==> src/rtl/pipe_stage_reg.sv <==
// pipe_stage_reg: valid/ready pipeline stage register with a one-entry skid buffer and flush
// Optional PIPE_STAGE_STATS_EN adds a saturating stall_cnt output
module pipe_stage_reg #(
  parameter int DATA_W = 36,
  parameter int CTRL_W = 3
`ifdef PIPE_STAGE_STATS_EN
  ,
  parameter int CNT_W = 16
`endif
) (
  input  logic              clk,
  input  logic              rst,
  input  logic              flush,
  input  logic              in_valid,
  output logic              in_ready,
  input  logic [DATA_W-1:0] in_data,
  input  logic [CTRL_W-1:0] in_ctrl,
  output logic              out_valid,
  input  logic              out_ready,
  output logic [DATA_W-1:0] out_data,
  output logic [CTRL_W-1:0] out_ctrl
`ifdef PIPE_STAGE_STATS_EN
  ,
  output logic [CNT_W-1:0]  stall_cnt
`endif
);
  logic              m_v, s_v;
  logic [DATA_W-1:0] m_d, s_d;
  logic [CTRL_W-1:0] m_c, s_c;
  logic              acc, drn;
  assign in_ready  = ~s_v;
  assign out_valid = m_v;
  assign out_data  = m_d;
  assign out_ctrl  = m_c;
  assign acc       = in_valid & in_ready;
  assign drn       = m_v & out_ready;
  // control words are cleared whenever their entry leaves, so a bubble never carries control
  always_ff @(posedge clk or posedge rst)
    if (rst) begin
      m_v <= 1'b0;
      s_v <= 1'b0;
      m_d <= '0;
      s_d <= '0;
      m_c <= '0;
      s_c <= '0;
    end else if (flush) begin
      m_v <= 1'b0;
      s_v <= 1'b0;
      m_c <= '0;
      s_c <= '0;
    end else if (!m_v) begin
      if (acc) begin
        m_v <= 1'b1;
        m_d <= in_data;
        m_c <= in_ctrl;
      end
    end else if (!s_v) begin
      if (drn && acc) begin
        m_d <= in_data;
        m_c <= in_ctrl;
      end else if (drn) begin
        m_v <= 1'b0;
        m_c <= '0;
      end else if (acc) begin
        s_v <= 1'b1;
        s_d <= in_data;
        s_c <= in_ctrl;
      end
    end else if (drn) begin
      m_d <= s_d;
      m_c <= s_c;
      s_v <= 1'b0;
      s_c <= '0;
    end
`ifdef PIPE_STAGE_STATS_EN
  always_ff @(posedge clk or posedge rst)
    if (rst) stall_cnt <= '0;
    else if (m_v && !out_ready && stall_cnt != '1) stall_cnt <= stall_cnt + CNT_W'(1);
`endif
endmodule
==> config.mk <==
export PLATFORM = asap7
export DESIGN_NAME = pipe_stage_reg
export DESIGN_NICKNAME = d
export VERILOG_FILES = /design/src/rtl/pipe_stage_reg.sv
export SDC_FILE = /design/constraint.sdc
export NUM_CORES = 1
export LEC_CHECK = 0
export BUFFER_PORTS_ARGS = -buffer_cell BUFx2_ASAP7_75t_R
export CORE_ASPECT_RATIO = 0.6
export CORE_MARGIN = 1.5
export CORE_UTILIZATION = 51
export CORNER = TC
export DETAILED_ROUTE_END_ITERATION = 10
export PLACE_DENSITY = 0.85
export SLEW_MARGIN = 0
export SYNTH_ARGS = -nofsm -noshare
export SYNTH_HDL_FRONTEND = slang
export SYNTH_SLANG_ARGS = --single-unit
export TNS_END_PERCENT = 50
==> constraint.sdc <==
# times in ps, capacitances in fF
create_clock -name clk -period 224 [get_ports clk]
set_input_delay 11.2 -clock clk [delete_from_list [all_inputs] [get_ports clk]]
set_output_delay 11.2 -clock clk [all_outputs]
set_load 10 [all_outputs]
==> results of run 1 <==
-- area by class of cell --
cell class                      instances  area (um2)  share of cell area
Sequential cell                        80        30.3               0.377
Multi-Input combinational cell        241        23.2               0.289
Timing Repair Buffer                  207        17.4               0.216
Tie cell                               80        3.50              0.0435
Inverter                               51        2.30              0.0286
Clock buffer                           14        1.78              0.0221
Tap cell                               60        1.75              0.0217
Clock inverter                          2       0.204             0.00254
-- report_power, final --
group          internal (mW)  leakage [nW]  switching (mW)  total [mW]
combinational          0.218          42.4           0.293       0.511
clock                  0.153          2.56           0.148       0.300
sequential             0.484          14.3          0.0794       0.563
total                  0.855          59.3           0.520        1.37
-- flip-flops by register name, indices dropped and copies added (netlist names) --
name	count
out_valid	1
s_d	36
s_c	3
out_ctrl	3
out_data	36
s_v	1
-- cell families after synthesis --
family	Yosys count	share of synthesized area
AO/OA/AOI/OAI	125	0.213
AND/OR/NAND/NOR	116	0.174
flip-flops	80	0.520
buffers and inverters	75	0.0923
other	1	0.000750
-- layer usage --
| metal | vias up | track usage |
|---|---|---|
| M2 | 2454 | 0.192 |
| M1 | 1728 | - |
| M5 | 0 | 0.0213 |
| M4 | 56 | 0.0318 |
| M6 | 0 | 0 |
| M3 | 368 | 0.160 |
| M7 | - | 0 |
-- critical path: cells and delay by family, from the launching register on --
family | cells | cell delay (ps)
flops | 1 | 67
buf+inv | 1 | 35
simple gates | 3 | 89
compound gates | 1 | 24
-- cell usage after synthesis, drive strengths merged --
master,instances,area share
AND2,1,0.0015
AND3,2,0.0030
AO21,74,0.11
AO211,1,0.0040
AO32,3,0.0060
AOI21,1,0.0020
AOI221,1,0.0035
BUF,24,0.054
DFFASRHQN,80,0.52
INV,51,0.039
NAND2,38,0.057
NOR2,72,0.11
OA21,37,0.065
OA211,1,0.0020
OA22,3,0.0075
OAI21,1,0.0020
OAI22,3,0.0075
OR2,2,0.0030
OR3,1,0.0015
TIEHI,1,0.00075
-- placed cells by master, fill, tap and decap left out, types with 5 or more instances in the layout --
cell type / instances
OA21x2: 37
NAND2x1: 32
AO21x2: 11
BUFx6f: 6
BUFx2: 184
INVx1: 48
BUFx10: 6
DFFASRHQNx1: 80
BUFx4: 10
BUFx3: 6
TIEHIx1: 80
BUFx12f: 7
AO21x1: 63
NOR2x2: 5
NAND2x2: 6
NOR2x1: 67
-- worst paths after layout --
path	end	slack, ps
setup / recovery	s_d[3]	-12
hold / removal	out_data[22]	2
setup reg to reg	s_d[3]	-12
hold reg to reg	out_ctrl[1]	57
max in group asynchronous	s_d[12]	156
min in group asynchronous	out_data[3]	2
-- repair_timing --
| action | CTS | global route |
|---|---|---|
| setup buffers | 2 | 1 |
| setup endpoints to repair | 76 | 79 |
| endpoints found under the hold margin | 159 | 29 |
| hold buffers | 86 | 14 |
| gates cloned | 4 | 4 |
| gates resized for setup | 20 | 15 |
| pin swaps | 0 | 6 |
==> out/results.ini, run 1 <==
[clocking]
cts_sinks=80
cts-root-buf=BUFx4
cts_buffers=9
clk_pin_slew_ps=25
cts_tree=done
insertion_delay_ps=63
cts_buffer_depth=2
cts_max_level=3

[timing]
max_slew_margin=0.413
finalCriticalPeriod_ps=236
finalHoldViolations=0
drv_slew=0
finClkSkew_ps=3.71
hold_ws_ps=1.86
rsz0062_at_grt=yes
setup_slack_ps=-12.0
tightest_slew_ps=188
final.period_utilization=1.05
setup_viol=75
fmax_mhz=4240
fin_tns_setup_ps=-457

[min_path]
min_from=in_data[22]
hold_path_class=input port to register
whs_path_depth=4

[die]
num_io_pins=85
start_util=0.523
die_w_um=16.8
dieHeight_um=11.3
core-area_um2=112
die_area_um2=190
fp-row-count=30

[synth]
ys_types=25
ys_warn_count=1
syn_area_per_cell_um2=0.147
ys_seq_area_frac=0.520
netlist_area_um2=58.3
ys_ff_latch=80
synthesis.instances=397

[critical_path]
rr_worst_depth=5
cpMaxStageDelayCell=DFFASRHQNx1
end_kind=register
path_cells=OR2x2 > OR3x2 > BUFx10 > NAND2x1 > OA21x2
crit_fanout=11
crit_path_start=out_valid
cp-start-kind=register
worstSetupPathType=register to register
worst-endpoint-required_ps=270
cp_data_arrival_time_ps=282
cp_slowest_stage_delay_ps=67
rr_startpoint=out_valid

[route]
drc=0
routed-via-count=4606
postRouteAntennaNets=0
route.m4.wl_um=181
routed.top_layer=M5
dr_wl_m3_um=640
dr.pass1.iters=4
vias_per_cell=6.27
wl_m2_um=488
wl_um=1360
avgRoutedWirePerCell_um=1.84
drt-initial-drc-count=92

[global_route]
grt_max_degree=81
grtUsageTotal=0.0828
grt_pass1_vias=4248
grt_pass1_wl_um=2050
grt_overflow=0

[pwr]
cellPowerDensity_mw_per_mm2=17100
p_leak_nw=59.3
peakVddDrop_uv=4880
total_power_mw=1.37

[placed_design]
dpl.cell_count=608
postPlaceCellArea_um2=68.7
place_ws_ps=-16.1
portBuffers=84
post-dp-hpwl_um=801
gp_congestion=0.550

[run_status]
violations=negative setup slack
status=finished with violations

[layout]
fillers=532
drive_gt1_frac=0.436
diodes=0
utilization=0.722
nNetsFinal=714
syn2layout_area_growth_pct=38.0
layoutNonFillerInstCount=735
finalInstanceArea_um2=80.5

[run]
drv_cap=0

Power figures use the tool's default switching activity.
==> run 2: changes to the inputs <==
--- a/config.mk
+++ b/config.mk
@@ -12,6 +12,7 @@
 export CORNER = TC
 export DETAILED_ROUTE_END_ITERATION = 10
 export PLACE_DENSITY = 0.85
+export REMOVE_ABC_BUFFERS = 1
 export SLEW_MARGIN = 0
 export SYNTH_ARGS = -nofsm -noshare
 export SYNTH_HDL_FRONTEND = slang
==> out/results.ini, run 2 (synthesis gave the netlist of run 1 again) <==
[route]
route.m4.wl_um=188  ; +3.9%
drt-initial-drc-count=69  ; -25%
vias_per_cell=6.31  ; +0.70%
wl_um=1350  ; -0.66%
routed.top_layer=M5
drc=0  ; unchanged
postRouteAntennaNets=0  ; unchanged
dr_wl_m3_um=649  ; +1.4%
avgRoutedWirePerCell_um=1.81  ; -1.9%
routed-via-count=4695  ; +1.9%
dr.pass1.iters=2  ; -2
wl_m2_um=464  ; -4.9%

[critical_path]
crit_fanout=75  ; +64
worst-endpoint-required_ps=271  ; about the same
rr_startpoint=out_valid
cp-start-kind=register
worstSetupPathType=register to register
end_kind=register
cp_data_arrival_time_ps=296  ; +14 ps
crit_path_start=out_valid

[timing]
drv_slew=0  ; unchanged
finalHoldViolations=0  ; unchanged
tightest_slew_ps=97.7  ; -90.0 ps
rsz0062_at_grt=yes
setup_viol=76  ; +1.3%
max_slew_margin=0.695  ; +0.281
finalCriticalPeriod_ps=249  ; +13.0 ps
setup_slack_ps=-25.0  ; -13.0 ps
fmax_mhz=4020  ; -5.2%
final.period_utilization=1.11  ; +0.0579
finClkSkew_ps=4.00  ; +0.299 ps
hold_ws_ps=3.58  ; +1.72 ps

[layout]
diodes=0  ; unchanged
finalInstanceArea_um2=81.3  ; +0.98%
register_area_um2=30.3  ; unchanged
layout_common_cells=193 x BUFx2, 80 x DFFASRHQNx1, 80 x TIEHIx1, 63 x AO21x1, 50 x NOR2x1
drive_gt1_frac=0.459  ; +0.0235
nNetsFinal=723  ; +1.3%
final_common_cell=BUFx2
multi_input_comb_area_um2=23.9  ; +3.0%
utilization=0.729  ; +0.00706
fillers=508  ; -4.5%
syn2layout_area_growth_pct=39.4

[global_route]
grt_pass1_wl_um=2010  ; -1.6%
grtUsageTotal=0.0817  ; -0.00110
grt_pass1_vias=4199  ; -1.2%
grt_max_degree=76  ; -6.2%
grt_overflow=0  ; unchanged

[die]
die_area_um2=190  ; unchanged
num_io_pins=85  ; unchanged
die_w_um=16.8  ; unchanged
dieHeight_um=11.3  ; unchanged
core-area_um2=112  ; unchanged
start_util=0.523  ; unchanged
fp-row-count=30  ; unchanged

[placed_design]
postPlaceCellArea_um2=68.5  ; -0.34%
portBuffers=84  ; unchanged
place_ws_ps=-17.0  ; -0.875 ps
post-dp-hpwl_um=793  ; -0.94%
gp_congestion=0.537  ; -2.3%

[clocking]
cts_tree=done
cts_max_level=3  ; unchanged
cts_buffers=9  ; unchanged
insertion_delay_ps=64  ; about the same
cts_buffer_depth=2  ; unchanged
clk_pin_slew_ps=24  ; about the same
cts_sinks=80  ; unchanged
cts-root-buf=BUFx4

[pwr]
cellPowerDensity_mw_per_mm2=16500  ; -3.4%
p_leak_nw=59.6  ; +0.61%
share_comb_of_total_power=0.380  ; +0.008
p_int_uw=816  ; -4.5%
peakVddDrop_uv=4410  ; -9.7%
p_switching_uw=525  ; +0.87%
seqPwrFrac=0.425  ; +0.015
swShare=0.391  ; +0.0129
p_clk_frac=0.196  ; -0.023

[run]
drv_cap=0  ; unchanged

[run_status]
status=finished with violations
violations=negative setup slack

[min_path]
min_from=in_data[18]
hold_path_class=input port to register

[run 2: cell count changes in the layout (fill, tap and decap cells not counted), moves of 3 or more]
cell     change
BUFx2        +9
BUFx12f      -3
NAND2x1      +5
NAND2x2      -5
NOR2x1      -17
NOR2x2      +17
BUFx10       -6
[run 2: metrics by stage]
stage                     instances  TNS [ps]  power [mW]
final                           744     -1272        1.34
after global routing            744     -1617        1.38
after CTS                       721      -965        1.31
after detailed placement        610      -839        1.02
after global placement          610      -499        1.02
after floorplan                 452    -32147       0.933
[run 2: critical path, stage by stage (launching register included)]
cell         delay (ps)
DFFASRHQNx1          74
OR2x2                37
BUFx24               36
NOR2x1               20
AO21x1               21
AO21x1               20
[run 2: timing repair]
action	CTS	global route
hold endpoints to repair	98	23
setup buffers	2	1
pin swaps	1	7
gates resized for setup	12	37
gates cloned	2	4
endpoints found under the setup margin	73	79
hold buffers	91	18
[run 2: path summary, 6_finish.rpt]
kind,endpoint,slack (ps),cells past startpoint
max in group asynchronous,s_d[31],176,5
worst min register to register,out_ctrl[1],57,1
min in group asynchronous,s_d[9],7,5
worst min-delay path,s_d[18],4,4
worst max-delay path,out_data[35],-25,5
worst max register to register,out_data[35],-25,5
[run 2: layout make-up]
cell class                 instances  area share
clock inverter                     4     0.00413
tie                               80      0.0430
clock buffer                      12      0.0165
tap                               60      0.0215
inverter                          51      0.0278
timing repair buffer             216       0.220
sequential                        80       0.373
multi-input combinational        241       0.294
[run 2: power groups by stage]
stage               registers (mW)  clock network [mW]  logic [mW]
finish                       0.569               0.263       0.509
detailed placement           0.568                   0       0.455
CTS                          0.558               0.264       0.486
global placement             0.566                   0       0.450
global route                 0.574               0.278       0.528
floorplan                    0.562                   0       0.371
[run 2: layer usage]
layer | vias to the layer above | global-route usage
M4 | 50 | 0.0345
M1 | 1746 | -
M5 | 0 | 0.0236
M3 | 355 | 0.154
M2 | 2544 | 0.189
M7 | - | 0
M6 | 0 | 0
==> run 3: changes to the inputs <==
--- a/config.mk
+++ b/config.mk
@@ -12,7 +12,7 @@
 export CORNER = TC
 export DETAILED_ROUTE_END_ITERATION = 10
 export PLACE_DENSITY = 0.85
-export REMOVE_ABC_BUFFERS = 1
+export SKIP_CTS_REPAIR_TIMING = 1
 export SLEW_MARGIN = 0
 export SYNTH_ARGS = -nofsm -noshare
 export SYNTH_HDL_FRONTEND = slang
==> out/results.ini, run 3 (synthesis gave the netlist of run 1 again) <==
[timing]
drv_slew=0  ; unchanged
finalCriticalPeriod_ps=244  ; -5.18 ps
hold_ws_ps=-3.09  ; -6.67 ps
setup_slack_ps=-19.8  ; +5.18 ps
final.period_utilization=1.09  ; -0.0231
finalHoldViolations=2  ; +2
fin_tns_setup_ps=-1190  ; +81.6 ps
rsz0062_at_grt=yes
max_slew_margin=0.295  ; -0.400
fmax_mhz=4100  ; +2.1%
setup_viol=79  ; +3.9%
tightest_slew_ps=226  ; +128 ps
finClkSkew_ps=4.39  ; +0.381 ps

[route]
dr.pass1.iters=4  ; +2
vias_per_cell=6.39  ; +1.3%
wl_um=1330  ; -1.1%
routed-via-count=4678  ; -0.36%
avgRoutedWirePerCell_um=1.82  ; +0.51%
drc=0  ; unchanged
drt-initial-drc-count=81  ; +17%
postRouteAntennaNets=0  ; unchanged

[placed_design]
post-dp-hpwl_um=801  ; +0.95%
gp_congestion=0.550  ; +2.4%
portBuffers=84  ; unchanged
postPlaceCellArea_um2=68.7  ; +0.34%

[pwr]
peakVddDrop_uv=5180  ; +17%
swShare=0.379  ; -0.0122
p_leak_nw=57.6  ; -3.5%
cellPowerDensity_mw_per_mm2=17200  ; +4.3%
seqPwrFrac=0.411  ; -0.014
p_int_uw=851  ; +4.2%
share_comb_of_total_power=0.369  ; -0.011
p_clk_frac=0.221  ; +0.025
p_switching_uw=520  ; -0.98%

[die]
num_io_pins=85  ; unchanged
fp-row-count=30  ; unchanged
start_util=0.523  ; unchanged
core-area_um2=112  ; unchanged
die_w_um=16.8  ; unchanged
dieHeight_um=11.3  ; unchanged
die_area_um2=190  ; unchanged

[critical_path]
r2r_end=out_data[11]
rr_worst_depth=5  ; unchanged
critPathBufInv=2  ; +1
end_kind=register
worstSetupPathType=register to register
path_cells=OR2x2 > AOI221x1 > BUFx6f > BUFx6f > AO21x2
worst-endpoint-required_ps=270  ; about the same
rr_startpoint=s_v
critical-path-top-delay-family=flip-flops
cpMaxStageDelayCell=DFFASRHQNx1
cp-start-kind=register
rrSetupSlack_ps=-20  ; +5 ps
cp_slowest_stage_delay_ps=74  ; about the same
cp_data_arrival_time_ps=290  ; -6 ps
critPathMostFrequentCell=BUFx6f
crit_fanout=18  ; -76%

[global_route]
grt_max_degree=81  ; +6.6%
grtUsagem2=0.168  ; -0.0207
use_m4=0.0357  ; +0.00124
grt_pass1_vias=3667  ; -13%
use_m3=0.130  ; -0.0233
grt_pass1_wl_um=1780  ; -12%
grt_overflow=0  ; unchanged
gr-max-usage-layer=M2
grtUsageTotal=0.0721  ; -0.00955

[layout]
drive_gt1_frac=0.432  ; -0.0275
register_area_um2=30.3  ; unchanged
diodes=0  ; unchanged
layout_common_cells=182 x BUFx2, 80 x DFFASRHQNx1, 80 x TIEHIx1, 67 x NOR2x1, 63 x AO21x1
finalInstanceArea_um2=79.7  ; -2.0%
syn2layout_area_growth_pct=36.6
final_common_cell=BUFx2
nNetsFinal=711  ; -1.7%
multi_input_comb_area_um2=23.2  ; -3.2%
fillers=544  ; +7.1%

[clocking]
clk_pin_slew_ps=26  ; about the same
cts_tree=done
cts_sinks=80  ; unchanged
insertion_delay_ps=64  ; about the same
cts_buffers=9  ; unchanged
cts_max_level=3  ; unchanged
cts-root-buf=BUFx4
cts_buffer_depth=2  ; unchanged

[run_status]
violations=negative hold slack, negative setup slack
status=finished with violations

[min_path]
hold_path_class=input port to async pin

[run]
drv_cap=0  ; unchanged

-- run 3: changes by cell type in the layout (fill, tap and decap cells not counted), sizes merged --
cell / before / now
BUF: 228 / 218
INV: 55 / 53
-- run 3: worst max path at each step --
stage                              end  depth (start not counted)  slack, ps      start
final                     out_data[11]                          5        -20        s_v
after CTS                    out_valid                          4        -21  out_valid
after detailed placement        s_c[2]                          5        -16  out_valid
after global routing      out_data[25]                          6        -24        s_v
after global placement          s_c[2]                          5        -10  out_valid
after floorplan           out_data[23]                          6        -63        s_v
-- run 3: per-layer routing --
layer | vias to the layer above | routed length [um]
M5 | 0 | 43
M1 | 1722 | -
M2 | 2493 | 490
M3 | 406 | 623
M6 | 0 | 0
M4 | 57 | 174
M7 | - | 0
-- run 3: power groups by stage --
| stage | sequential (mW) | clock [mW] | combinational, mW |
|---|---|---|---|
| 2_1_floorplan | 0.566 | 0 | 0.382 |
| 3_3_place_gp | 0.569 | 0 | 0.456 |
| 4_1_cts | 0.561 | 0.303 | 0.463 |
| 5_1_grt | 0.567 | 0.316 | 0.523 |
| 3_5_place_dp | 0.572 | 0 | 0.461 |
| 6_report | 0.563 | 0.302 | 0.505 |
-- run 3: area by class of cell --
type	count	share of cell area
Inverter	51	0.0287
Tie cell	80	0.0439
Clock inverter	2	0.00256
Clock buffer	14	0.0223
Multi-Input combinational cell	241	0.291
Sequential cell	80	0.381
Tap cell	60	0.0220
Timing Repair Buffer	204	0.209
-- run 3: worst register-to-register path: stages, from the launching register on --
cell         delay, ps
DFFASRHQNx1         74
OR2x2               39
AOI221x1            28
BUFx6f              31
BUFx6f              29
AO21x2              25
-- run 3: metrics by stage --
stage	worst slack, ps	power (mW)	util	std cells
after floorplan	-63.2	0.949	-	476
after global placement	-10.4	1.02	0.616	608
after detailed placement	-16.1	1.03	0.616	608
after CTS	-20.5	1.33	0.634	624
after global routing	-23.9	1.41	0.714	732
final	-19.8	1.37	0.714	732
